This run uses the ASAP7 PDK with modified .lib files. The gates' delay, capacitance and power values were changed, so the results differ from those of the original ASAP7. The other PDK files (.lef, .gds, wire RC) are unchanged.

`src/rtl/ccd_pkg.sv`:
```
// Shared types and constants for the linear-CCD acquisition sequencer.
package ccd_pkg;

    typedef enum logic [1:0] {
        ST_IDLE = 2'd0,
        ST_ARM  = 2'd1,
        ST_ACQ  = 2'd2
    } ccd_state_e;

    localparam int unsigned PERIOD_MIN = 2102;
    localparam int unsigned PERIOD_DEF = 10000;
    localparam int unsigned LINE_WIDTH = 2088;
    localparam int unsigned F_W        = 23;

    function automatic logic [F_W-1:0] clamp_period(input logic [F_W-1:0] req,
                                                    input logic [F_W-1:0] pmin);
        return (req < pmin) ? pmin : req;
    endfunction

endpackage

```
`src/rtl/sync_edge.sv`:
```
// Two-flop synchroniser followed by an edge register; reports the retimed level and its edges.
module sync_edge (
    input  logic clk,
    input  logic rst_n,
    input  logic d_in,
    output logic lvl,
    output logic rise,
    output logic fall
);

    logic meta_q, meta_d;
    logic sync_q, sync_d;
    logic dly_q, dly_d;

    always_comb begin
        meta_d = d_in;
        sync_d = meta_q;
        dly_d  = sync_q;
    end

    always_ff @(posedge clk or negedge rst_n) begin
        if (!rst_n) begin
            meta_q <= 1'b0;
            sync_q <= 1'b0;
            dly_q  <= 1'b0;
        end else begin
            meta_q <= meta_d;
            sync_q <= sync_d;
            dly_q  <= dly_d;
        end
    end

    assign rise = sync_q & ~dly_q;
    assign fall = ~sync_q & dly_q;
    assign lvl  = dly_q;

endmodule

```
`src/rtl/ccd_acq_ctrl.sv`:
```
// Acquisition sequencer: programs the line period and gates whole CCD lines into frames.
//   state | meaning
//   IDLE  | f_cnt tracks cfg_period, waiting for start
//   ARM   | frame requested, waiting for the first accepted line boundary
//   ACQ   | capturing lines until the frame count is reached or a stop lands
module ccd_acq_ctrl #(
    parameter int unsigned PERIOD_MIN = ccd_pkg::PERIOD_MIN,
    parameter int unsigned PERIOD_DEF = ccd_pkg::PERIOD_DEF,
    parameter int unsigned LCNT_W     = 16
) (
    input  logic              sys_clk,
    input  logic              sys_rst_n,
    input  logic [22:0]       cfg_period,
    input  logic [LCNT_W-1:0] cfg_lines,
    input  logic              cfg_trig_mode,
    input  logic              cfg_cont,
    input  logic              start,
    input  logic              stop,
    input  logic              ext_trig,
    input  logic              os_tvalid,
    output logic [22:0]       f_cnt,
    output logic              acq_tvalid,
    output logic [LCNT_W-1:0] line_cnt,
    output logic              busy,
    output logic              frame_start,
    output logic              frame_done,
    output logic              frame_abort,
    output logic              trig_miss
);
    import ccd_pkg::*;

    localparam logic [22:0] P_MIN = 23'(PERIOD_MIN);
    localparam logic [22:0] P_DEF = 23'(PERIOD_DEF);

    logic tv_lvl, tv_rise, tv_fall;
    logic tg_lvl, tg_rise, tg_fall;
    logic trig_unused;

    sync_edge u_sync_tvalid (
        .clk   (sys_clk),
        .rst_n (sys_rst_n),
        .d_in  (os_tvalid),
        .lvl   (tv_lvl),
        .rise  (tv_rise),
        .fall  (tv_fall)
    );

    sync_edge u_sync_trig (
        .clk   (sys_clk),
        .rst_n (sys_rst_n),
        .d_in  (ext_trig),
        .lvl   (tg_lvl),
        .rise  (tg_rise),
        .fall  (tg_fall)
    );

    // only the trigger's rising edge is an event
    assign trig_unused = tg_lvl | tg_fall;

    ccd_state_e        state_q, state_d;
    logic [22:0]       f_cnt_q, f_cnt_d;
    logic [LCNT_W-1:0] line_cnt_q, line_cnt_d;
    logic [LCNT_W-1:0] lines_l_q, lines_l_d;
    logic              mode_l_q, mode_l_d;
    logic              line_act_q, line_act_d;
    logic              trig_pend_q, trig_pend_d;
    logic              stop_pend_q, stop_pend_d;
    logic              acq_tvalid_q, acq_tvalid_d;
    logic              busy_q, busy_d;
    logic              frame_start_q, frame_start_d;
    logic              frame_done_q, frame_done_d;
    logic              frame_abort_q, frame_abort_d;
    logic              trig_miss_q, trig_miss_d;

    logic [22:0]       p_clamped;
    logic [LCNT_W-1:0] cnt_inc;
    logic              accept;
    logic              stop_now;

    always_comb begin
        state_d       = state_q;
        f_cnt_d       = f_cnt_q;
        line_cnt_d    = line_cnt_q;
        lines_l_d     = lines_l_q;
        mode_l_d      = mode_l_q;
        line_act_d    = line_act_q;
        trig_pend_d   = trig_pend_q;
        stop_pend_d   = stop_pend_q;
        frame_start_d = 1'b0;
        frame_done_d  = 1'b0;
        frame_abort_d = 1'b0;
        trig_miss_d   = 1'b0;
        p_clamped     = clamp_period(cfg_period, P_MIN);
        cnt_inc       = line_cnt_q + LCNT_W'(1);
        stop_now      = stop | stop_pend_q;
        accept        = 1'b0;

        unique case (state_q)
            ST_IDLE: begin
                f_cnt_d     = p_clamped;
                line_act_d  = 1'b0;
                trig_pend_d = 1'b0;
                stop_pend_d = 1'b0;
                if (start) begin
                    lines_l_d  = (cfg_lines == '0) ? LCNT_W'(1) : cfg_lines;
                    mode_l_d   = cfg_trig_mode;
                    line_cnt_d = '0;
                    state_d    = ST_ARM;
                end
            end
            default: begin
                if (tv_fall) f_cnt_d = p_clamped;

                if (mode_l_q && tg_rise) begin
                    if (trig_pend_q || line_act_q) trig_miss_d = 1'b1;
                    else                           trig_pend_d = 1'b1;
                end

                accept = tv_rise && (!mode_l_q || trig_pend_q);
                if (accept) begin
                    if (mode_l_q) trig_pend_d = 1'b0;
                    line_act_d = 1'b1;
                    // a zero count at an accepted rise means this line opens a frame
                    if (line_cnt_q == '0) frame_start_d = 1'b1;
                    state_d = ST_ACQ;
                end

                if (tv_fall && line_act_q) begin
                    line_act_d = 1'b0;
                    line_cnt_d = cnt_inc;
                    if (cnt_inc == lines_l_q) begin
                        frame_done_d = 1'b1;
                        if (cfg_cont && !stop_now) line_cnt_d = '0;
                        else                       state_d    = ST_IDLE;
                    end else if (stop_now) begin
                        frame_abort_d = 1'b1;
                        state_d       = ST_IDLE;
                    end
                end

                if (stop) begin
                    if (!line_act_q) begin
                        frame_abort_d = 1'b1;
                        frame_start_d = 1'b0;
                        line_act_d    = 1'b0;
                        state_d       = ST_IDLE;
                    end else begin
                        stop_pend_d = 1'b1;
                    end
                end
            end
        endcase

        acq_tvalid_d = tv_lvl & line_act_q;
        busy_d       = (state_d != ST_IDLE);
    end

    always_ff @(posedge sys_clk or negedge sys_rst_n) begin
        if (!sys_rst_n) begin
            state_q       <= ST_IDLE;
            f_cnt_q       <= P_DEF;
            line_cnt_q    <= '0;
            lines_l_q     <= '0;
            mode_l_q      <= 1'b0;
            line_act_q    <= 1'b0;
            trig_pend_q   <= 1'b0;
            stop_pend_q   <= 1'b0;
            acq_tvalid_q  <= 1'b0;
            busy_q        <= 1'b0;
            frame_start_q <= 1'b0;
            frame_done_q  <= 1'b0;
            frame_abort_q <= 1'b0;
            trig_miss_q   <= 1'b0;
        end else begin
            state_q       <= state_d;
            f_cnt_q       <= f_cnt_d;
            line_cnt_q    <= line_cnt_d;
            lines_l_q     <= lines_l_d;
            mode_l_q      <= mode_l_d;
            line_act_q    <= line_act_d;
            trig_pend_q   <= trig_pend_d;
            stop_pend_q   <= stop_pend_d;
            acq_tvalid_q  <= acq_tvalid_d;
            busy_q        <= busy_d;
            frame_start_q <= frame_start_d;
            frame_done_q  <= frame_done_d;
            frame_abort_q <= frame_abort_d;
            trig_miss_q   <= trig_miss_d;
        end
    end

    assign f_cnt       = f_cnt_q;
    assign acq_tvalid  = acq_tvalid_q;
    assign line_cnt    = line_cnt_q;
    assign busy        = busy_q;
    assign frame_start = frame_start_q;
    assign frame_done  = frame_done_q;
    assign frame_abort = frame_abort_q;
    assign trig_miss   = trig_miss_q;

endmodule
```
`config.mk`:
```
export PLATFORM = asap7
export DESIGN_NAME = ccd_acq_ctrl
export DESIGN_NICKNAME = d
export VERILOG_FILES = /design/src/rtl/ccd_pkg.sv /design/src/rtl/sync_edge.sv /design/src/rtl/ccd_acq_ctrl.sv
export SDC_FILE = /design/constraint.sdc
export NUM_CORES = 1
export LEC_CHECK = 0
export BC_NLDM_LIB_FILES = /design/modified/asap7sc7p5t_AO_RVT_FF_nldm_211120.lib /design/modified/asap7sc7p5t_INVBUF_RVT_FF_nldm_220122.lib /design/modified/asap7sc7p5t_OA_RVT_FF_nldm_211120.lib /design/modified/asap7sc7p5t_SIMPLE_RVT_FF_nldm_211120.lib /design/modified/asap7sc7p5t_SEQ_RVT_FF_nldm_220123.lib
export BUFFER_PORTS_ARGS = -buffer_cell BUFx4_ASAP7_75t_R
export CORE_ASPECT_RATIO = 1.2
export CORE_MARGIN = 1
export CORE_UTILIZATION = 45
export CORNER = BC
export DETAILED_ROUTE_END_ITERATION = 7
export PLACE_DENSITY = 0.79
export SYNTH_ARGS = -nofsm -noshare
export SYNTH_HDL_FRONTEND = slang
export SYNTH_SLANG_ARGS = --single-unit
```
`constraint.sdc`:
```
# times in ps, capacitances in fF
create_clock -name sys_clk -period 740 [get_ports sys_clk]
set_clock_uncertainty 10 [all_clocks]
set_input_delay 111 -clock sys_clk [delete_from_list [all_inputs] [get_ports sys_clk]]
set_output_delay 111 -clock sys_clk [all_outputs]
set_load 1 [all_outputs]
```
`asap7_excerpts/config.mk`:
```
# Excerpt of asap7/config.mk
# The design's config.mk overrides what is set with ?=.
export DONT_USE_CELLS          = *x1p*_ASAP7* *xp*_ASAP7*
export DONT_USE_CELLS          += SDF* ICG*
export IO_PLACER_H             ?= M4
export IO_PLACER_V             ?= M5
export MIN_ROUTING_LAYER       ?= M2
export MIN_CLK_ROUTING_LAYER   ?= M4
export MAX_ROUTING_LAYER       ?= M7
```
`asap7_excerpts/tech.lef`:
```
# Excerpt of asap7/lef/asap7_tech_1x_201209.lef
LAYER M1
  TYPE ROUTING ;
  DIRECTION VERTICAL ;
  PITCH 0.036 ;
  WIDTH 0.018 ;
END M1
LAYER M2
  TYPE ROUTING ;
  DIRECTION HORIZONTAL ;
  WIDTH 0.018 ;
  PITCH 0.045 0.036 ;
END M2
LAYER M3
  TYPE ROUTING ;
  DIRECTION VERTICAL ;
  PITCH 0.036 ;
  WIDTH 0.018 ;
END M3
LAYER M4
  TYPE ROUTING ;
  DIRECTION HORIZONTAL ;
  PITCH 0.048 ;
  WIDTH 0.024 ;
END M4
LAYER M5
  TYPE ROUTING ;
  DIRECTION VERTICAL ;
  PITCH 0.048 ;
  WIDTH 0.024 ;
END M5
LAYER M6
  TYPE ROUTING ;
  DIRECTION HORIZONTAL ;
  PITCH 0.064 ;
  WIDTH 0.032 ;
END M6
LAYER M7
  TYPE ROUTING ;
  DIRECTION VERTICAL ;
  PITCH 0.064 ;
  WIDTH 0.032 ;
  TYPE ROUTING ;
  DIRECTION VERTICAL ;
END M7
# Excerpt of asap7/lef/asap7sc7p5t_28_R_1x_220121a.lef
SITE asap7sc7p5t
  CLASS CORE ;
  SIZE 0.054 BY 0.270 ;
END asap7sc7p5t
```
`asap7_excerpts/setRC.tcl`:
```
# Excerpt of asap7/setRC.tcl
# Resistance in kohm and capacitance in fF, per um of wire. Final timing uses extracted values instead.
set_layer_rc -layer M2 -resistance 4.62311E-02 -capacitance 1.84542E-01
set_layer_rc -layer M3 -resistance 3.63251E-02 -capacitance 1.53955E-01
set_layer_rc -layer M4 -resistance 2.03083E-02 -capacitance 1.89434E-01
set_layer_rc -layer M5 -resistance 1.93005E-02 -capacitance 1.71593E-01
set_layer_rc -layer M6 -resistance 1.18619E-02 -capacitance 1.76146E-01
set_layer_rc -layer M7 -resistance 1.25311E-02 -capacitance 1.47030E-01
set_wire_rc -signal -resistance 3.23151E-02 -capacitance 1.73323E-01
set_wire_rc -clock -resistance 5.13971E-02 -capacitance 1.44549E-01
```
`asap7_excerpts/modified/cells.lib`:
```
/* Modified .lib (not the original ASAP7 values) */
/* Excerpt of the modified library that the flow read. Cells: for some kinds of gate, the type with
   the most total area after synthesis of run 1. Some cells of the worst setup path after synthesis
   of run 1 are included. Delay tables are given for some arcs of that path, cut to the rows and
   columns near its slews and loads. Where several tables fit an arc's edges, the slowest sets its
   delay; tables that set no delay on this path are left out. The other tables are samples, cut to
   their first index points. Units and nominal conditions, the same in each file, are given once.
   Other cells, attributes and tables are omitted. */
/* /design/modified/asap7sc7p5t_AO_RVT_FF_nldm_211120.lib (modified) */
library (asap7sc7p5t_AO_RVT_FF_nldm_211120) {
  delay_model : table_lookup;
  capacitive_load_unit (1,ff);
  leakage_power_unit : "1pW";
  time_unit : "1ps";
  voltage_unit : "1V";
  nom_voltage : 0.77;
  lu_table_template (delay_template_7x7_x1) {
    variable_1 : input_net_transition;
    variable_2 : total_output_net_capacitance;
  }
  power_lut_template (power_template_7x7_x1) {
    variable_1 : input_transition_time;
    variable_2 : total_output_net_capacitance;
  }
  cell (AO21x1_ASAP7_75t_R) {
    area : 0.08748;
    leakage_power () {
      value : 61.5113;
    }
    pin (Y) {
      direction : output;
      function : "(A1 * A2) + (B)";
      internal_power () {
        related_pin : "B";
        when : "(!A1 * !A2)";
        rise_power (power_template_7x7_x1) {
          index_1 ("5, 10, 20");
          index_2 ("0.72, 1.44, 2.88");
          values ( \
            "0.137019, 0.143465, 0.149056", \
            "0.13044, 0.135744, 0.14153", \
            "0.126588, 0.131396, 0.137507" \
          );
        }
      }
    }
    pin (A1) {
      direction : input;
      capacitance : 0.719209;
      rise_capacitance : 0.719209;
      fall_capacitance : 0.709453;
    }
    pin (A2) {
      direction : input;
      capacitance : 0.735641;
      rise_capacitance : 0.735641;
      fall_capacitance : 0.735441;
    }
    pin (B) {
      direction : input;
      capacitance : 0.735977;
      rise_capacitance : 0.727109;
      fall_capacitance : 0.735977;
    }
  }
  cell (AOI211x1_ASAP7_75t_R) {
    area : 0.17496;
    pin (Y) {
      direction : output;
      function : "(!A1 * !B * !C) + (!A2 * !B * !C)";
      timing () {
        related_pin : "B";
        timing_sense : negative_unate;
        timing_type : combinational;
        when : "(!A1 * A2 * !C)";
        cell_fall (delay_template_7x7_x1) {
          index_1 ("10, 20, 40");
          index_2 ("0.72, 1.44, 2.88");
          values ( \
            "13.8407, 16.8622, 22.709", \
            "17.7727, 21.6062, 28.2208", \
            "22.988, 28.1245, 36.7877" \
          );
        }
      }
    }
    pin (A1) {
      direction : input;
      capacitance : 1.06229;
      rise_capacitance : 1.05224;
      fall_capacitance : 1.06229;
    }
    pin (A2) {
      direction : input;
      capacitance : 1.15652;
      rise_capacitance : 1.13818;
      fall_capacitance : 1.15652;
    }
    pin (B) {
      direction : input;
      capacitance : 1.13108;
      rise_capacitance : 1.11216;
      fall_capacitance : 1.13108;
    }
    pin (C) {
      direction : input;
      capacitance : 1.22923;
      rise_capacitance : 1.22923;
      fall_capacitance : 1.22731;
    }
  }
}
/* /design/modified/asap7sc7p5t_INVBUF_RVT_FF_nldm_220122.lib (modified) */
library (asap7sc7p5t_INVBUF_RVT_FF_nldm_211120) {
  lu_table_template (delay_template_7x7_x1) {
    variable_1 : input_net_transition;
    variable_2 : total_output_net_capacitance;
  }
  cell (BUFx2_ASAP7_75t_R) {
    area : 0.0729;
    leakage_power () {
      value : 55.6663;
    }
    pin (Y) {
      direction : output;
      function : "A";
    }
    pin (A) {
      direction : input;
      capacitance : 0.582812;
      rise_capacitance : 0.582812;
      fall_capacitance : 0.582473;
    }
  }
  cell (BUFx6f_ASAP7_75t_R) {
    area : 0.1458;
    pin (Y) {
      direction : output;
      function : "A";
      timing () {
        related_pin : "A";
        timing_sense : positive_unate;
        timing_type : combinational;
        cell_rise (delay_template_7x7_x1) {
          index_1 ("20, 40");
          index_2 ("5.76, 11.52");
          values ( \
            "18.7001, 21.9172", \
            "22.5733, 25.871" \
          );
        }
      }
    }
    pin (A) {
      direction : input;
      capacitance : 1.34649;
      rise_capacitance : 1.34649;
      fall_capacitance : 1.34292;
    }
  }
  cell (INVx1_ASAP7_75t_R) {
    area : 0.04374;
    leakage_power () {
      value : 28.3761;
    }
    pin (Y) {
      direction : output;
      function : "!A";
      timing () {
        related_pin : "A";
        timing_sense : negative_unate;
        timing_type : combinational;
        cell_rise (delay_template_7x7_x1) {
          index_1 ("5, 10, 20");
          index_2 ("0.72, 1.44");
          values ( \
            "9.06059, 12.5058", \
            "11.639, 15.4394", \
            "15.288, 20.3361" \
          );
        }
      }
    }
    pin (A) {
      direction : input;
      capacitance : 0.799948;
      rise_capacitance : 0.799903;
      fall_capacitance : 0.799948;
    }
  }
}
/* /design/modified/asap7sc7p5t_OA_RVT_FF_nldm_211120.lib (modified) */
library (asap7sc7p5t_OA_RVT_FF_nldm_211120) {
  lu_table_template (delay_template_7x7_x1) {
    variable_1 : input_net_transition;
    variable_2 : total_output_net_capacitance;
  }
  cell (OAI21x1_ASAP7_75t_R) {
    area : 0.11664;
    leakage_power () {
      value : 103.479;
    }
    pin (Y) {
      direction : output;
      function : "(!A1 * !A2) + (!B)";
      timing () {
        related_pin : "A1";
        timing_sense : negative_unate;
        timing_type : combinational;
        cell_rise (delay_template_7x7_x1) {
          index_1 ("5, 10, 20");
          index_2 ("0.72, 1.44, 2.88");
          values ( \
            "7.70034, 9.63544, 13.3795", \
            "9.22082, 11.1256, 14.881", \
            "11.7583, 14.1142, 18.1371" \
          );
        }
      }
    }
    pin (A1) {
      direction : input;
      capacitance : 1.21443;
      rise_capacitance : 1.21443;
      fall_capacitance : 1.20042;
    }
    pin (A2) {
      direction : input;
      capacitance : 1.05734;
      rise_capacitance : 1.05606;
      fall_capacitance : 1.05734;
    }
    pin (B) {
      direction : input;
      capacitance : 1.35131;
      rise_capacitance : 1.3507;
      fall_capacitance : 1.35131;
    }
  }
}
/* /design/modified/asap7sc7p5t_SIMPLE_RVT_FF_nldm_211120.lib (modified) */
library (asap7sc7p5t_SIMPLE_RVT_FF_nldm_250407) {
  lu_table_template (delay_template_7x7) {
    variable_1 : input_net_transition;
    variable_2 : total_output_net_capacitance;
  }
  power_lut_template (power_template_7x7) {
    variable_1 : input_transition_time;
    variable_2 : total_output_net_capacitance;
  }
  cell (AND2x2_ASAP7_75t_R) {
    area : 0.08748;
    cell_leakage_power : 94.1312;
    leakage_power () {
      value : 94.1312;
    }
    pin (Y) {
      direction : output;
      function : "(A * B)";
    }
    pin (A) {
      direction : input;
      capacitance : 0.593803;
      rise_capacitance : 0.593803;
      fall_capacitance : 0.581948;
    }
    pin (B) {
      direction : input;
      capacitance : 0.605862;
      rise_capacitance : 0.604946;
      fall_capacitance : 0.605862;
    }
  }
  cell (AND5x1_ASAP7_75t_R) {
    area : 0.11664;
    pin (Y) {
      direction : output;
      function : "(A * B * C * D * E)";
      timing () {
        related_pin : "C";
        timing_sense : positive_unate;
        timing_type : combinational;
        cell_rise (delay_template_7x7) {
          index_1 ("5, 10, 20");
          index_2 ("5.76, 11.52");
          values ( \
            "70.5923, 97.3246", \
            "72.0369, 98.7835", \
            "74.6597, 101.394" \
          );
        }
      }
    }
    pin (A) {
      direction : input;
      capacitance : 0.59407;
      rise_capacitance : 0.59211;
      fall_capacitance : 0.59407;
    }
    pin (B) {
      direction : input;
      capacitance : 0.547091;
      rise_capacitance : 0.547091;
      fall_capacitance : 0.536453;
    }
    pin (C) {
      direction : input;
      capacitance : 0.545607;
      rise_capacitance : 0.545607;
      fall_capacitance : 0.534022;
    }
    pin (D) {
      direction : input;
      capacitance : 0.545269;
      rise_capacitance : 0.545269;
      fall_capacitance : 0.533048;
    }
    pin (E) {
      direction : input;
      capacitance : 0.588425;
      rise_capacitance : 0.588425;
      fall_capacitance : 0.575292;
    }
  }
  cell (MAJx2_ASAP7_75t_R) {
    area : 0.13122;
    cell_leakage_power : 88.6966;
    leakage_power () {
      value : 88.6966;
    }
    pin (Y) {
      direction : output;
      function : "(A * B) + (A * C) + (B * C)";
      timing () {
        related_pin : "A";
        timing_sense : positive_unate;
        timing_type : combinational;
        cell_rise (delay_template_7x7) {
          index_1 ("5, 10, 20");
          index_2 ("1.44, 2.88, 5.76");
          values ( \
            "17.7505, 20.4968, 25.1948", \
            "19.2933, 22.0353, 26.7219", \
            "22.345, 25.0789, 29.7545" \
          );
        }
      }
    }
    pin (A) {
      direction : input;
      capacitance : 0.706295;
      rise_capacitance : 0.706295;
      fall_capacitance : 0.705968;
    }
    pin (B) {
      direction : input;
      capacitance : 1.33825;
      rise_capacitance : 1.32643;
      fall_capacitance : 1.33825;
    }
    pin (C) {
      direction : input;
      capacitance : 1.15245;
      rise_capacitance : 1.14973;
      fall_capacitance : 1.15245;
    }
  }
  cell (NAND2x1_ASAP7_75t_R) {
    area : 0.08748;
    cell_leakage_power : 73.753;
    leakage_power () {
      value : 73.753;
    }
    pin (Y) {
      direction : output;
      function : "(!A) + (!B)";
      timing () {
        related_pin : "A";
        timing_sense : negative_unate;
        timing_type : combinational;
        cell_rise (delay_template_7x7) {
          index_1 ("5, 10, 20");
          index_2 ("0.72, 1.44, 2.88");
          values ( \
            "12.7181, 16.0018, 22.3849", \
            "15.4061, 18.7094, 25.136", \
            "20.1627, 24.0931, 30.773" \
          );
        }
      }
    }
    pin (A) {
      direction : input;
      capacitance : 1.24083;
      rise_capacitance : 1.24083;
      fall_capacitance : 1.20211;
    }
    pin (B) {
      direction : input;
      capacitance : 1.24263;
      rise_capacitance : 1.24078;
      fall_capacitance : 1.24263;
    }
  }
  cell (NOR2x1_ASAP7_75t_R) {
    area : 0.08748;
    cell_leakage_power : 36.6983;
    leakage_power () {
      value : 36.6983;
    }
    pin (Y) {
      direction : output;
      function : "(!A * !B)";
      timing () {
        related_pin : "A";
        timing_sense : negative_unate;
        timing_type : combinational;
        cell_rise (delay_template_7x7) {
          index_1 ("5, 10, 20");
          index_2 ("0.72, 1.44");
          values ( \
            "6.93307, 8.86336", \
            "8.1784, 10.1703", \
            "9.78279, 12.1577" \
          );
        }
      }
    }
    pin (A) {
      direction : input;
      capacitance : 1.32912;
      rise_capacitance : 1.28436;
      fall_capacitance : 1.32912;
    }
    pin (B) {
      direction : input;
      capacitance : 1.34711;
      rise_capacitance : 1.34711;
      fall_capacitance : 1.34472;
    }
  }
  cell (OR3x1_ASAP7_75t_R) {
    area : 0.08748;
    pin (Y) {
      direction : output;
      function : "(A) + (B) + (C)";
      timing () {
        related_pin : "B";
        timing_sense : positive_unate;
        timing_type : combinational;
        cell_fall (delay_template_7x7) {
          index_1 ("20, 40, 80, 160");
          index_2 ("0.72, 1.44");
          values ( \
            "28.9925, 32.2893", \
            "33.5239, 36.9292", \
            "40.5666, 44.1386", \
            "52.0676, 55.8816" \
          );
        }
      }
    }
    pin (A) {
      direction : input;
      capacitance : 0.843267;
      rise_capacitance : 0.843267;
      fall_capacitance : 0.841682;
    }
    pin (B) {
      direction : input;
      capacitance : 0.791011;
      rise_capacitance : 0.775883;
      fall_capacitance : 0.791011;
    }
    pin (C) {
      direction : input;
      capacitance : 0.833686;
      rise_capacitance : 0.81678;
      fall_capacitance : 0.833686;
    }
  }
  cell (OR4x1_ASAP7_75t_R) {
    area : 0.10206;
    cell_leakage_power : 76.4849;
    leakage_power () {
      value : 76.4849;
    }
    pin (Y) {
      direction : output;
      function : "(A) + (B) + (C) + (D)";
    }
    pin (A) {
      direction : input;
      capacitance : 0.84744;
      rise_capacitance : 0.84744;
      fall_capacitance : 0.84544;
    }
    pin (B) {
      direction : input;
      capacitance : 0.791602;
      rise_capacitance : 0.776766;
      fall_capacitance : 0.791602;
    }
    pin (C) {
      direction : input;
      capacitance : 0.789911;
      rise_capacitance : 0.773569;
      fall_capacitance : 0.789911;
    }
    pin (D) {
      direction : input;
      capacitance : 0.813271;
      rise_capacitance : 0.795504;
      fall_capacitance : 0.813271;
    }
  }
  cell (TIEHIx1_ASAP7_75t_R) {
    area : 0.04374;
    cell_leakage_power : 0.588095;
    leakage_power () {
      value : 0.588095;
    }
    pin (H) {
      direction : output;
      function : "1";
    }
  }
  cell (XNOR2x2_ASAP7_75t_R) {
    area : 0.16038;
    cell_leakage_power : 174.432;
    leakage_power () {
      value : 174.432;
    }
    pin (Y) {
      direction : output;
      function : "(A * B) + (!A * !B)";
      timing () {
        related_pin : "A";
        timing_sense : non_unate;
        timing_type : combinational;
        cell_rise (delay_template_7x7) {
          index_1 ("20, 40, 80");
          index_2 ("1.44, 2.88, 5.76");
          values ( \
            "22.4781, 24.6118, 28.4444", \
            "25.2137, 27.3471, 31.1782", \
            "29.149, 31.2875, 35.1236" \
          );
        }
      }
      internal_power () {
        related_pin : "B";
        rise_power (power_template_7x7) {
          index_1 ("5, 10");
          index_2 ("1.44, 2.88");
          values ( \
            "2.34471, 2.38171", \
            "2.32231, 2.35709" \
          );
        }
      }
    }
    pin (A) {
      direction : input;
      capacitance : 1.2554;
      rise_capacitance : 1.24796;
      fall_capacitance : 1.2554;
    }
    pin (B) {
      direction : input;
      capacitance : 1.17663;
      rise_capacitance : 1.17663;
      fall_capacitance : 1.06513;
    }
  }
}
/* /design/modified/asap7sc7p5t_SEQ_RVT_FF_nldm_220123.lib (modified) */
library (asap7sc7p5t_SEQ_RVT_FF_nldm_220123) {
  lu_table_template (delay_template_7x7) {
    variable_1 : input_net_transition;
    variable_2 : total_output_net_capacitance;
  }
  power_lut_template (passive_power_template_7x1) {
    variable_1 : input_transition_time;
  }
  cell (DFFASRHQNx1_ASAP7_75t_R) {
    area : 0.37908;
    leakage_power () {
      value : 175.417;
    }
    pin (QN) {
      direction : output;
      function : "IQN";
      timing () {
        related_pin : "CLK";
        timing_sense : non_unate;
        timing_type : rising_edge;
        cell_fall (delay_template_7x7) {
          index_1 ("5, 10");
          index_2 ("0.72, 1.44, 2.88");
          values ( \
            "40.9051, 45.2936, 52.3674", \
            "42.6212, 47.0152, 54.0898" \
          );
        }
      }
    }
    pin (CLK) {
      direction : input;
      capacitance : 0.513215;
      rise_capacitance : 0.513215;
      fall_capacitance : 0.513017;
      internal_power () {
        when : "(!D * !RESETN * !SETN * !QN)";
        rise_power (passive_power_template_7x1) {
          index_1 ("5, 10");
          values ( \
            "0.48837, 0.481304" \
          );
        }
      }
    }
    pin (D) {
      direction : input;
      capacitance : 0.635898;
      rise_capacitance : 0.635898;
      fall_capacitance : 0.632921;
    }
    pin (RESETN) {
      direction : input;
      capacitance : 0.818967;
      rise_capacitance : 0.818967;
      fall_capacitance : 0.816309;
    }
    pin (SETN) {
      direction : input;
      capacitance : 1.18775;
      rise_capacitance : 1.18535;
      fall_capacitance : 1.18775;
    }
    ff (IQN,IQNN) {
      clear : "!SETN";
      clocked_on : "CLK";
      next_state : "!D";
      preset : "!RESETN";
    }
  }
}
```
Results with the modified .lib:
; ---- After elaboration in Yosys (flattened, before gate mapping)
; Index checks and enable logic that the tools add are counted.
[word_totals]
regBits = 73
out_inout_bits = 45
input_bits = 47
[op_classes]
reduce_logical = 19
order_cmp = 1
muxes = 48
addsub = 1
bitwise_logic = 8
eq_ne = 2
[op_table]
columns = op, n
row1 = $mux 16, 6
row2 = $mux 23, 3
row3 = $logic_not 16->1, 2
row4 = $mux 1, 30
row5 = $lt 23x12->1 const B, 1
row6 = $mux 2, 9
row7 = $add 16x1->16 const B, 1
row8 = $eq 16x16->1, 1
row9 = $reduce_bool 2->1, 5
row10 = $reduce_and 2->1, 3
row11 = $and 1x1->1, 4
row12 = $logic_and 1x1->1, 4
row13 = $not 1->1, 3
row14 = $logic_not 1->1, 2
row15 = $logic_not 2->1, 1
row16 = $logic_or 1x1->1, 2
row17 = $ne 2x2->1 const B, 1
row18 = $or 1x1->1, 1

; ---- Longest topological paths before layout
; Gate-level depths: netlist of run 1.
[depth]
ltp_word = 11
ltp_mapped = 11

; ---- Hierarchy
; Synthesis of run 1 repeated with hierarchy kept, for this count alone.
[unflattened]
hier_cells = 420
hier_area_um2 = 59.355
[modules_own_cells]
columns = module, area_per_inst_um2, n_inst, cells_each, seq_area_each_um2
row1 = ccd_acq_ctrl, 55.973, 1, 402, 25.398
row2 = sync_edge, 1.691, 2, 9, 1.137

; ---- Worst setup path before layout of run 1
; OpenSTA, ideal clock, no wires.
[synth_path]
path_type = flip-flop to flip-flop
startpoint = register line_cnt_q[6] (netlist: line_cnt[6])
endpoint = register line_cnt_q[10] (netlist: line_cnt[10])
t_required_ps = 722.7
stages_incl_launch_ff = 11
n_path_buf = 3
arrival_time_ps = 394.6
setup_slack_ps = 328.1
cell_sequence = DFFASRHQNx1 > BUFx6f > OR5x1 > OR4x1 > XNOR2x2 > AND5x1 > AND4x1 > BUFx6f > BUFx12f > AOI211x1 > OR3x1
[synth_between]
elab_chain_len = 5
elab_cells_between_ends = 6
cone_classes = add/sub (1) / eq/ne (1) / mux (4)
[synth_rtl]
columns = element, line_no
row1 = start: declaration, ccd_acq_ctrl.sv:62  ; logic [LCNT_W-1:0] line_cnt_q, line_cnt_d;
row2 = start signal: assignment, ccd_acq_ctrl.sv:177  ; line_cnt_q <= line_cnt_d;
row3 = $add 16x1->16 *, ccd_acq_ctrl.sv:94  ; cnt_inc = line_cnt_q + LCNT_W'(1);
row4 = $eq 16x16->1 or $mux 16 (tied branches), "ccd_acq_ctrl.sv:131, ccd_acq_ctrl.sv:133"
row5 = $mux 16 *, ccd_acq_ctrl.sv:131  ; if (cnt_inc == lines_l_q) begin
row6 = $mux 16 *, ccd_acq_ctrl.sv:128  ; if (tv_fall && line_act_q) begin
row7 = $mux 16 *, ccd_acq_ctrl.sv:98  ; unique case (state_q)
; Every way passes the cells marked *; elsewhere a longest branch is shown, timed or not. The select of a mux whose other input is x is not followed.
; A chain may end at the register's enable or synchronous reset.

; ---- Worst setup path in the final report of run 1
[layout_path]
startpoint = register line_cnt_q[0] (netlist: line_cnt[0])
endpoint = register line_cnt_q[10] (netlist: line_cnt[10])
; The elaborated chain is that of the path after synthesis.

; ---- The excerpt's cells in the synthesized netlist of run 1
[synth_cells_by_type]
columns = lib_cell, n, area_um2
row1 = DFFASRHQNx1, 73, 27.673
row2 = AO21x1, 38, 3.324
row3 = XNOR2x2, 20, 3.208
row4 = INVx1, 71, 3.106
row5 = OR4x1, 22, 2.245
row6 = NOR2x1, 22, 1.925
row7 = AND2x2, 21, 1.837
row8 = OR3x1, 15, 1.312
row9 = NAND2x1, 14, 1.225
row10 = BUFx2, 15, 1.094
row11 = OAI21x1, 7, 0.816
row12 = AND5x1, 5, 0.583
row13 = BUFx6f, 3, 0.437
row14 = AOI211x1, 1, 0.175
row15 = MAJx2, 1, 0.131
row16 = TIEHIx1, 1, 0.044
row17 = other types (20), 103, 12.131
row18 = all cells, 432, 61.265

; ---- Slew, load and delay along the worst setup path after synthesis of run 1
; OpenSTA, ideal clock, no wires.
[synth_launch]
path_type = flip-flop to flip-flop
launch_clock_arrival_ps = 0.0
[synth_path_arcs]
columns = lib_cell, pins, edge_in_out, input_transition_ps, output_load_fF, arc_delay_ps, t_out_ps
row1 = DFFASRHQNx1, CLK->QN, rise->fall, 0.0, 1.34, 43.0, 43.0
row2 = BUFx6f, A->Y, fall->fall, 20.6, 5.57, 19.9, 62.9
row3 = OR5x1, E->Y, fall->fall, 9.4, 5.92, 63.8, 126.7
row4 = OR4x1, C->Y, fall->fall, 48.1, 4.76, 57.6, 184.3
row5 = XNOR2x2, A->Y, fall->rise, 38.9, 1.19, 24.7, 209.0
row6 = AND5x1, C->Y, rise->rise, 8.2, 1.96, 53.9, 262.9
row7 = AND4x1, C->Y, rise->rise, 32.6, 1.35, 46.0, 308.8
row8 = BUFx6f, A->Y, rise->rise, 24.6, 7.59, 20.6, 329.4
row9 = BUFx12f, A->Y, rise->rise, 12.6, 11.32, 17.3, 346.7
row10 = AOI211x1, B->Y, rise->fall, 11.4, 0.79, 14.7, 361.4
row11 = OR3x1, B->Y, fall->fall, 40.3, 0.63, 33.2, 394.6
[synth_path_end]
arrival_time_ps = 394.6
t_required_ps = 722.7
setup_slack_ps = 328.1

Results with the modified .lib:
==> metrics.txt, run 1 <==
Synth Warn # 1; FMAX 1820 MHz; Vias 4,488; Critical Path Source Type flop; DRC violations left 0; RSZ-0062 raised after global routing no; antenna-violating nets left 0; Post-DP HPWL 996 um; nets 627; total global-route track usage 8.68%; Final Max Slew Viols 0; max_slew headroom 36.1%; CTS tree done; width of the die 12.7 um; Sw Pwr 0.294 mW; Initial Utilization 45.6%; CP Capture Type flop; grt total ovfl 0; Seq/Total Area, Yosys 45.2%; share of cells above drive strength 1 30.8%; drt total wl 1.29 mm; I/O Buffers 91; Yosys top cell area share 45.2%; most common cell after layout, fill and taps aside BUFx4; RePlAce Congestion 0.621; core area 134 um^2; ys flop type DFFASRHQNx1; most frequent cells in the layout 100 x BUFx4, 73 x DFFASRHQNx1, 73 x TIEHIx1; Worst-Margin Slew 205 ps; CTS root buf BUFx4; Seq pwr share 38.0%; period utilization 74.2%; synthesized cell area 61.3 um^2; reg2reg setup slack 191 ps; worst-path maximum fanout 14; switch share 30.0%; I/O pin count 92; die area 187 um^2; Mapped Avg Cell Area 0.142 um^2; routed len/inst 1.90 um; DR pass1 iterations 4; Yosys top cell by area DFFASRHQNx1; H-tree depth 3; Int Power 0.685 mW; worst skew pair latency 53 ps; LEAKAGE 33.4 nW; asr flop ratio synth 100%; Crit Path Category reg2reg; Row Count 47; post-layout min period 549 ps; global-route wire length before repair 2.08 mm; Fin. Hold Viols 0; Setup Buffers After CTS 0; number of hold buffers added after cts 0; clock transition at the registers of the reported paths 20 ps; WP data arrival 587 ps; Num CTS Buffers 9; WL M4 143 um; # diodes 0; initial drt markers 172; overall power 0.979 mW; Distinct cells, synth 36; routed wl M3 640 um; setup TNS 0 ps; FILL cells 709; Synth area leaders DFFASRHQNx1 45%, AO21x1 5.4%, XNOR2x2 5.2%; Pwr Density 13,000 nW/um^2; pin count of the biggest net entering global routing 74; Hold WC Path Type reg2reg; Comb power frac 50.3%; final critical-path setup slack 191 ps; CTS sink count 73; Gate Count Post-Synth 432; flops & latches, synth 73; CTS Buffer Depth 2; worst ir drop on vdd 0.00433 V; Synth-to-Final Area Change 23.2%; routed vias/inst 6.61; Die Y 14.8 um; M2 wire length 444 um; worst slack at placement 199 ps; share of power burned in the clock network 11.7%; number of global-route vias before repair 4,189; post_cts resized 0; WP data required 778 ps; max-cap violations 0; run status finished clean; Setup Viol. Count Final 0
per-stage QoR:
step,util (%),instances,hold WS [ps],cell area (um^2)
2_1_floorplan,-,504,29.9,64.4
3_3_place_gp,55.1,663,30.4,74.0
3_5_place_dp,55.1,663,31.0,74.0
4_1_cts,56.2,679,31.0,75.5
5_1_grt,56.2,679,33.2,75.5
6_report,56.2,679,30.9,75.5
power by group through the flow:
stage	logic (mW)	clock network [mW]	registers [mW]
finish	0.493	0.114	0.373
floorplan	0.400	0	0.352
CTS	0.493	0.115	0.372
global route	0.510	0.119	0.377
detailed placement	0.491	0	0.378
global placement	0.488	0	0.377
registers in the layout, indices dropped and copies added, names as in the netlist, 2 cells and up:
register / count
state_q: 2
f_cnt: 23
lines_l_q: 16
line_cnt: 16
routing by layer:
layer	track usage (%)	vias up	share of wire, %
M1	-	1690	-
M2	18.5	2411	34
M3	17.7	315	49
M4	3.24	72	11
M5	3.07	0	4.9
M6	0	0	0
M7	0	-	0
final cells by class:
type	count	area (um^2)	share of cell area [%]
tap	94	2.74	3.63
timing repair buffer	92	9.37	12.4
sequential	73	27.7	36.7
clock buffer	12	1.18	1.56
tie	73	3.19	4.23
inverter	72	3.16	4.19
clock inverter	4	0.306	0.406
multi-input combinational	259	27.8	36.9
cells in the mapped netlist, types with 2 or more instances:
library cell	n
DFFASRHQNx1	73
INVx1	71
AO21x1	38
NOR2x1	22
OR4x1	22
AND2x2	21
XNOR2x2	20
BUFx2	15
OR3x1	15
NAND2x1	14
AND4x1	12
AOI21x1	11
AND3x1	10
AO22x1	9
OR2x2	8
OA21x2	7
OAI21x1	7
OR5x1	7
AOI22x1	6
BUFx3	6
OA211x2	6
AND5x1	5
AO221x1	4
XOR2x2	4
AO32x1	3
BUFx6f	3
NAND3x1	3
BUFx4f	2
kinds of logic (layout without fill, tap and decap cells):
group | Yosys count | in the layout | synth area share, %
buf+inv | 99 | 180 | 9.33
simple gates | 141 | 141 | 22.3
fa+ha+maj | 1 | 1 | 0.214
compound gates | 93 | 93 | 16.7
other cells | 1 | 73 | 0.0714
xor+xnor | 24 | 24 | 6.28
flops | 73 | 73 | 45.2
final timing paths:
path / start / endpoint / cells past startpoint
setup / recovery: line_cnt[0] / line_cnt[10] / 7
setup reg to reg: line_cnt[0] / line_cnt[10] / 7
hold / removal: u_sync_trig.meta_q / u_sync_trig.dly_d / 1
max in group asynchronous: sys_rst_n / f_cnt[13] / 1
hold reg to reg: u_sync_trig.meta_q / u_sync_trig.dly_d / 1
min in group asynchronous: sys_rst_n / lines_l_q[10] / 1
critical path, cell delays in order (launching register included):
cell and delay [ps]:
DFFASRHQNx1 76, OR4x1 83, OR4x1 82, OAI21x1 25, AND5x2 57, AND4x1 124, AOI211x1 44, OR3x1 37
(Power assumes the default switching activity.)
==> run 2, diff against run 1 <==
--- a/config.mk
+++ b/config.mk
@@ -5,6 +5,7 @@
 export SDC_FILE = /design/constraint.sdc
 export NUM_CORES = 1
 export LEC_CHECK = 0
+export ABC_AREA = 1
 export BC_NLDM_LIB_FILES = /design/modified/asap7sc7p5t_AO_RVT_FF_nldm_211120.lib /design/modified/asap7sc7p5t_INVBUF_RVT_FF_nldm_220122.lib /design/modified/asap7sc7p5t_OA_RVT_FF_nldm_211120.lib /design/modified/asap7sc7p5t_SIMPLE_RVT_FF_nldm_211120.lib /design/modified/asap7sc7p5t_SEQ_RVT_FF_nldm_220123.lib
 export BUFFER_PORTS_ARGS = -buffer_cell BUFx4_ASAP7_75t_R
 export CORE_ASPECT_RATIO = 1.2
@@ -12,7 +13,7 @@
 export CORE_UTILIZATION = 45
 export CORNER = BC
 export DETAILED_ROUTE_END_ITERATION = 7
-export PLACE_DENSITY = 0.79
+export PLACE_DENSITY = 0.81
 export SYNTH_ARGS = -nofsm -noshare
 export SYNTH_HDL_FRONTEND = slang
 export SYNTH_SLANG_ARGS = --single-unit
==> constraint.sdc (replaced) <==
# times in ps, capacitances in fF
create_clock -name sys_clk -period 460 [get_ports sys_clk]
set_clock_uncertainty 10 [all_clocks]
set_input_delay 69 -clock sys_clk [delete_from_list [all_inputs] [get_ports sys_clk]]
set_output_delay 69 -clock sys_clk [all_outputs]
set_load 1 [all_outputs]
Results with the modified .lib:
==> run 2 against run 1 <==
Via count is 1.0% lower. Clock-buffer cell count stayed put. Clock power is 89% higher. Die area is 6.4% higher. Highest routed layer unchanged. Area after synthesis is 7.6% higher. Worst setup slack worse by 150 ps. Combinational power is 36% higher. Sequential share of layout area is 2.7 points lower. Core utilization is 0.94 points higher. Fmax is 31% higher. Critical path depth is 5 higher.
==> metrics.txt, run 2 <==
WL M4 170 um (+19%); Worst path slowest cell DFFASRHQNx1; Yosys top cell area share 42.0% (-3.2 points); antenna-violating nets left 0 (unchanged); number of hold buffers added after cts 0 (unchanged); Synth Warn # 1 (unchanged); CTS root buf BUFx4; share of power burned in the clock network 15.3% (+3.6 points); Synth-to-Final Area Change 23.8%; Initial Utilization 46.2% (+0.55 points); xor/xnor share of the synthesized area 7.08% (+0.80 points); initial drt markers 83 (-52%); largest family of logic cells by synthesized area simple AND/OR/NAND/NOR gates; DR pass1 iterations 4 (unchanged); worst reg-to-reg path cell count 12 (+5); Row Count 48 (+2.1%); core area 143 um^2 (+6.3%); hold path start ext_trig; Worst-Margin Slew 160 ps (-44.8 ps); routed wl M3 621 um (-3.0%); crit-path cells NOR2x2, NAND2x2, NOR2x2, NAND2x2, NOR2x1, XOR2x2, NOR2x1, OAI21x1, NOR3x1, NAND2x2, OAI21x1, OAI21x1; most common cell after layout, fill and taps aside INVx1; Num CTS Buffers 9 (unchanged); Pwr Density 17,400 nW/um^2 (+34%); reg2reg setup slack 41 ps (-150 ps); H-tree depth 3 (unchanged); Seq pwr share 37.4% (-0.6 points); routed vias/inst 5.90 (-11%); Synth area leaders DFFASRHQNx1 42%, NOR2x1 12%, INVx1 6.9%; slowest stage delay, CP 71 ps (-52 ps); Hold WC Path Type in2reg; switch share 32.5% (+2.5 points); Setup Buffers After CTS 0 (unchanged); Int Power 0.956 mW (+39%); Gate Count Post-Synth 496 (+15%); share of cells above drive strength 1 26.5% (-4.3 points); max-cap violations 0 (unchanged); global-route wire length before repair 2.06 mm (-1.1%); CTS tree done; routed len/inst 1.66 um (-13%); Distinct cells, synth 32 (-11%); pin count of the biggest net entering global routing 74 (unchanged); I/O Buffers 91 (unchanged); period utilization 91.1% (+17 points); Comb power frac 47.3% (-3.0 points); number of global-route vias before repair 4,342 (+3.7%); grt total ovfl 0 (unchanged); Post-DP HPWL 1.01 mm (+1.4%); CTS Buffer Depth 2 (unchanged); post_cts resized 0 (unchanged); Mapped Avg Cell Area 0.133 um^2 (-6.3%); Seq/Total Area, Yosys 42.0% (-3.2 points); Crit Path Category reg2reg; RSZ-0062 raised after global routing no; I/O pin count 92 (unchanged); hold path cells 1 (unchanged); most frequent cells in the layout 102 x INVx1, 100 x BUFx4, 88 x NOR2x1; nets 699 (+11%); Yosys top cell by area DFFASRHQNx1; DRC violations left 0 (unchanged); die area 199 um^2 (+6.4%); post-synthesis simple-gate area fraction 25.3% (+3.0 points); RePlAce Congestion 0.580 (-6.6%); Hold Crit Endpoint u_sync_trig.meta_q; r2r endpoint line_cnt[7]; most frequent cell after synthesis INVx1; Critical Path Source Type flop; Synth top cells by count 104 x INVx1, 88 x NOR2x1, 73 x DFFASRHQNx1; max_slew headroom 50.1% (+14 points); Sw Pwr 0.461 mW (+57%); final critical-path setup slack 40.8 ps (-150 ps); flops & latches, synth 73 (unchanged); WP data required 488 ps (-290 ps); worst slack at placement 46.9 ps (-152 ps); FMAX 2390 MHz (+31%); synthesized cell area 65.9 um^2 (+7.6%); CP Capture Type flop; # diodes 0 (unchanged); Critical path buffers and inverters 0 (unchanged); CTS sink count 73 (unchanged); worst skew pair latency 53 ps (about the same); worst ir drop on vdd 0.00526 V (+21%); adder-cell share of the synthesized area 0% (-0.21 points); clock transition at the registers of the reported paths 21 ps (about the same); width of the die 13.0 um (+3.1%); Setup Viol. Count Final 0 (unchanged); drt total wl 1.25 mm (-3.2%); Critical R2R Launch line_cnt[1]; Vias 4,441 (-1.0%); setup TNS 0 ps (unchanged); max reg flops 23 (unchanged); WP data arrival 447 ps (-140 ps); ys flop type DFFASRHQNx1; run status finished clean; asr flop ratio synth 100% (unchanged); CP top delay family simple AND/OR/NAND/NOR gates; LEAKAGE 35.5 nW (+6.4%); M2 wire length 429 um (-3.4%); total global-route track usage 8.14% (-0.54 points); Compound-Gate Fraction of Synth Area 15.2% (-1.5 points); post-layout min period 419 ps (-130 ps); Final Max Slew Viols 0 (unchanged); FILL cells 736 (+3.8%); worst-path maximum fanout 16 (+2); Fin. Hold Viols 0 (unchanged); Die Y 15.3 um (+3.2%)
[run 2: cell types whose count changed after synthesis, sizes merged, moves of 19 or more]
cell,change
INV,+35
OAI21,+32
XOR2,+19
OR4,-19
NAND2,+27
NOR2,+70
[run 2: metrics by stage]
| stage | utilization [%] | instances | hold slack, ps | total power [mW] | instance area [um^2] |
|---|---|---|---|---|---|
| global placement | 55.9 | 737 | 30.6 | 1.20 | 79.8 |
| CTS | 57.1 | 753 | 5.69 | 1.42 | 81.6 |
| finish | 57.1 | 753 | 6.84 | 1.42 | 81.6 |
| detailed placement | 55.9 | 737 | 30.8 | 1.21 | 79.8 |
| floorplan | - | 568 | 29.9 | 1.04 | 69.1 |
| global route | 57.1 | 753 | 2.42 | 1.46 | 81.6 |
[run 2: cell type report]
class | instances | area [um^2] | area share, %
Multi-Input combinational cell | 290 | 31.4 | 38.4
Clock inverter | 4 | 0.350 | 0.429
Sequential cell | 73 | 27.7 | 33.9
Clock buffer | 12 | 1.43 | 1.75
Tap cell | 96 | 2.80 | 3.43
Timing Repair Buffer | 98 | 9.96 | 12.2
Tie cell | 73 | 3.19 | 3.91
Inverter | 107 | 4.81 | 5.90
[run 2: worst register-to-register path: stages (launching register included)]
cell and delay [ps]:
DFFASRHQNx1 71, NOR2x2 26, NAND2x2 55, NOR2x2 25, NAND2x2 28, NOR2x1 17, XOR2x2 27, NOR2x1 12
OAI21x1 17, NOR3x1 19, NAND2x2 25, OAI21x1 48, OAI21x1 25
[run 2: worst max-delay path by stage]
stage                      startpoint           end  slack [ps]  depth (start not counted)
after floorplan           line_cnt[2]  line_cnt[10]          79                         13
after CTS                 line_cnt[1]   line_cnt[7]          43                         12
final                     line_cnt[1]   line_cnt[7]          41                         12
after detailed placement  line_cnt[1]   line_cnt[7]          47                         12
after global routing      line_cnt[1]   line_cnt[7]          24                         12
after global placement    line_cnt[1]   line_cnt[6]          53                         12
[run 2: logic make-up (layout without fill, tap and decap cells)]
family,count (synthesis),after routing
xor gates and xnor gates,29,29
buffers and inverters,132,221
AOI/OAI and AO/OA,92,92
other,1,73
and+or+nand+nor,169,169
DFF,73,73
[run 2: power groups by stage]
stage	clock network [mW]	logic [mW]	registers, mW
after detailed placement	0	0.670	0.539
after floorplan	0	0.520	0.525
after global routing	0.226	0.695	0.535
final	0.216	0.670	0.530
after global placement	0	0.664	0.539
after CTS	0.219	0.671	0.531
[run 2: layer usage]
layer	global-route usage (%)	part of all wire, %	vias to the layer above
M6	0	0	0
M3	16.4	50	267
M2	16.6	34	2392
M4	4.81	14	30
M5	2.13	2.4	0
M1	-	-	1752
M7	0	0	-
==> run 3, diff against run 2 <==
--- a/config.mk
+++ b/config.mk
@@ -5,7 +5,6 @@
 export SDC_FILE = /design/constraint.sdc
 export NUM_CORES = 1
 export LEC_CHECK = 0
-export ABC_AREA = 1
 export BC_NLDM_LIB_FILES = /design/modified/asap7sc7p5t_AO_RVT_FF_nldm_211120.lib /design/modified/asap7sc7p5t_INVBUF_RVT_FF_nldm_220122.lib /design/modified/asap7sc7p5t_OA_RVT_FF_nldm_211120.lib /design/modified/asap7sc7p5t_SIMPLE_RVT_FF_nldm_211120.lib /design/modified/asap7sc7p5t_SEQ_RVT_FF_nldm_220123.lib
 export BUFFER_PORTS_ARGS = -buffer_cell BUFx4_ASAP7_75t_R
 export CORE_ASPECT_RATIO = 1.2
@@ -13,7 +12,8 @@
 export CORE_UTILIZATION = 45
 export CORNER = BC
 export DETAILED_ROUTE_END_ITERATION = 7
-export PLACE_DENSITY = 0.81
+export PLACE_DENSITY = 0.82
+export SLEW_MARGIN = 30
 export SYNTH_ARGS = -nofsm -noshare
 export SYNTH_HDL_FRONTEND = slang
 export SYNTH_SLANG_ARGS = --single-unit
Results with the modified .lib:
==> run 3 against run 2 <==
Sequential power up 9.6%. Sequential cell count unchanged. Die area down 6.1%. Clock power down 2%. Critical path type unchanged. Largest cell class unchanged. Highest routed layer unchanged.
==> metrics.txt, run 3 (synthesized netlist as in run 1, its figures left out) <==
Critical R2R Launch line_cnt[5]; Crit Path Category reg2reg; CP endpoint line_cnt[10]; Setup Viol. Count Final 0 (unchanged); routed vias/inst 6.69 (+13%); core area 134 um^2 (-5.9%); max_slew headroom 46.6% (-3.5 points); FMAX 2280 MHz (-4.5%); Die Y 14.8 um (-3.1%); worst skew pair latency 53 ps (about the same); Comb power frac 51.2% (+3.9 points); Synth-to-Final Area Change 25.3%; DR pass1 iterations 4 (unchanged); share of cells above drive strength 1 32.0% (+5.6 points); reg2reg setup slack 21 ps (-20 ps); width of the die 12.7 um (-3.0%); launch point of the worst path line_cnt[5]; max reg flops 23 (unchanged); period utilization 95.4% (+4.3 points); r2r endpoint line_cnt[10]; global-route wire length before repair 2.09 mm (+1.8%); # diodes 0 (unchanged); DRC violations left 0 (unchanged); run status finished clean; I/O pin count 92 (unchanged); Seq pwr share 35.8% (-1.6 points); Setup Buffers After CTS 0 (unchanged); worst reg-to-reg path cell count 8 (-4); pin count of the biggest net entering global routing 74 (unchanged); hold path cells 1 (unchanged); max-cap violations 0 (unchanged); H-tree depth 3 (unchanged); initial drt markers 158 (+90%); die area 187 um^2 (-6.1%); CTS tree done; Num CTS Buffers 9 (unchanged); CTS sink count 73 (unchanged); routed len/inst 1.90 um (+14%); Pwr Density 21,200 nW/um^2 (+22%); Row Count 47 (-2.1%); Int Power 1.15 mW (+20%); Sw Pwr 0.477 mW (+3.5%); Critical Path Source Type flop; worst ir drop on vdd 0.00531 V (+0.91%); RSZ-0062 raised after global routing no; Fin. Hold Viols 0 (unchanged); clock transition at the registers of the reported paths 20 ps (about the same); WP data arrival 477 ps (+30 ps); share of power burned in the clock network 13.1% (-2.2 points); switch share 29.4% (-3.1 points); Final Max Slew Viols 0 (unchanged); setup TNS 0 ps (unchanged); worst-path maximum fanout 14 (-2); I/O Buffers 91 (unchanged); total global-route track usage 8.70% (+0.56 points); grt total ovfl 0 (unchanged); drt total wl 1.31 mm (+4.5%); post_cts resized 0 (unchanged); overall power 1.62 mW (+15%); CTS root buf BUFx4; number of global-route vias before repair 4,377 (+0.81%); Worst-Margin Slew 171 ps (+11.0 ps); RePlAce Congestion 0.604 (+4.0%); WP data required 498 ps (+11 ps); CP Capture Type flop; CTS Buffer Depth 2 (unchanged); Vias 4,615 (+3.9%); antenna-violating nets left 0 (unchanged); post-layout min period 439 ps (+19.7 ps); most common cell after layout, fill and taps aside BUFx4; number of hold buffers added after cts 0 (unchanged); Hold WC Path Type in2reg; nets 639 (-8.6%); most frequent cells in the layout 100 x BUFx4, 73 x DFFASRHQNx1, 73 x TIEHIx1; Post-DP HPWL 1.05 mm (+4.1%); LEAKAGE 34.3 nW (-3.3%); Initial Utilization 45.6% (-0.55 points)
-- run 3: cell types whose count changed in the layout (fill, tap and decap cells not counted), moves of 17 or more --
cell | before | now
XOR2x2 | 22 | 4
INVx1 | 102 | 71
OAI21x1 | 39 | 7
OR4x1 | 4 | 22
NOR2x1 | 88 | 22
NAND2x1 | 37 | 14
AND2x2 | 4 | 21
-- run 3: how the worst min path moves through the flow --
stage | end | slack [ps] | from
4_1_cts | u_sync_tvalid.meta_q | 7 | os_tvalid
2_1_floorplan | u_sync_trig.dly_d | 30 | u_sync_trig.meta_q
6_report | u_sync_tvalid.meta_q | 9 | os_tvalid
5_1_grt | u_sync_tvalid.meta_q | 5 | os_tvalid
3_5_place_dp | u_sync_tvalid.dly_d | 31 | u_sync_tvalid.meta_q
3_3_place_gp | u_sync_tvalid.dly_d | 30 | u_sync_tvalid.meta_q
-- run 3: through the flow --
stage / utilization (%) / hold WS, ps / cell area [um^2] / instances / worst slack (ps)
3_3_place_gp: 55.9 / 30.5 / 75.0 / 675 / 33.1
4_1_cts: 57.1 / 7.31 / 76.7 / 690 / 23.6
5_1_grt: 57.1 / 4.99 / 76.7 / 690 / 11.2
2_1_floorplan: - / 29.9 / 64.4 / 504 / 48.1
3_5_place_dp: 55.9 / 31.4 / 75.0 / 675 / 26.6
6_report: 57.1 / 8.51 / 76.7 / 690 / 21.0
-- run 3: cell type report --
type	count	area, um^2
repair buffers	104	10.4
flip-flops and latches	73	27.7
well taps	94	2.74
clock inverters	3	0.233
clock buffers	12	1.47
tie cells	73	3.19
inverters	72	3.16
fillers	704	57.6
multi-input cells	259	27.8
-- run 3: power by group through the flow --
| stage | sequential, mW | clock [mW] | combinational [mW] |
|---|---|---|---|
| after detailed placement | 0.591 | 0 | 0.828 |
| after global placement | 0.589 | 0 | 0.820 |
| after global routing | 0.586 | 0.220 | 0.856 |
| after CTS | 0.581 | 0.213 | 0.830 |
| after floorplan | 0.567 | 0 | 0.643 |
| final | 0.581 | 0.212 | 0.831 |
-- run 3: critical path, stage by stage (launching register included) --
cell         delay, ps
DFFASRHQNx1         70
OR5x1               74
OR4x1               61
XNOR2x2             26
AND5x1              56
AND4x1              42
BUFx3               34
AOI211x1            25
OR3x1               34
-- run 3: routing by layer --
metal | up-vias | wire [um] | global-route usage, %
M5 | 0 | 66 | 3.11
M2 | 2434 | 405 | 17.3
M7 | - | 0 | 0
M4 | 74 | 159 | 3.49
M1 | 1713 | - | -
M3 | 394 | 677 | 18.6
M6 | 0 | 0 | 0
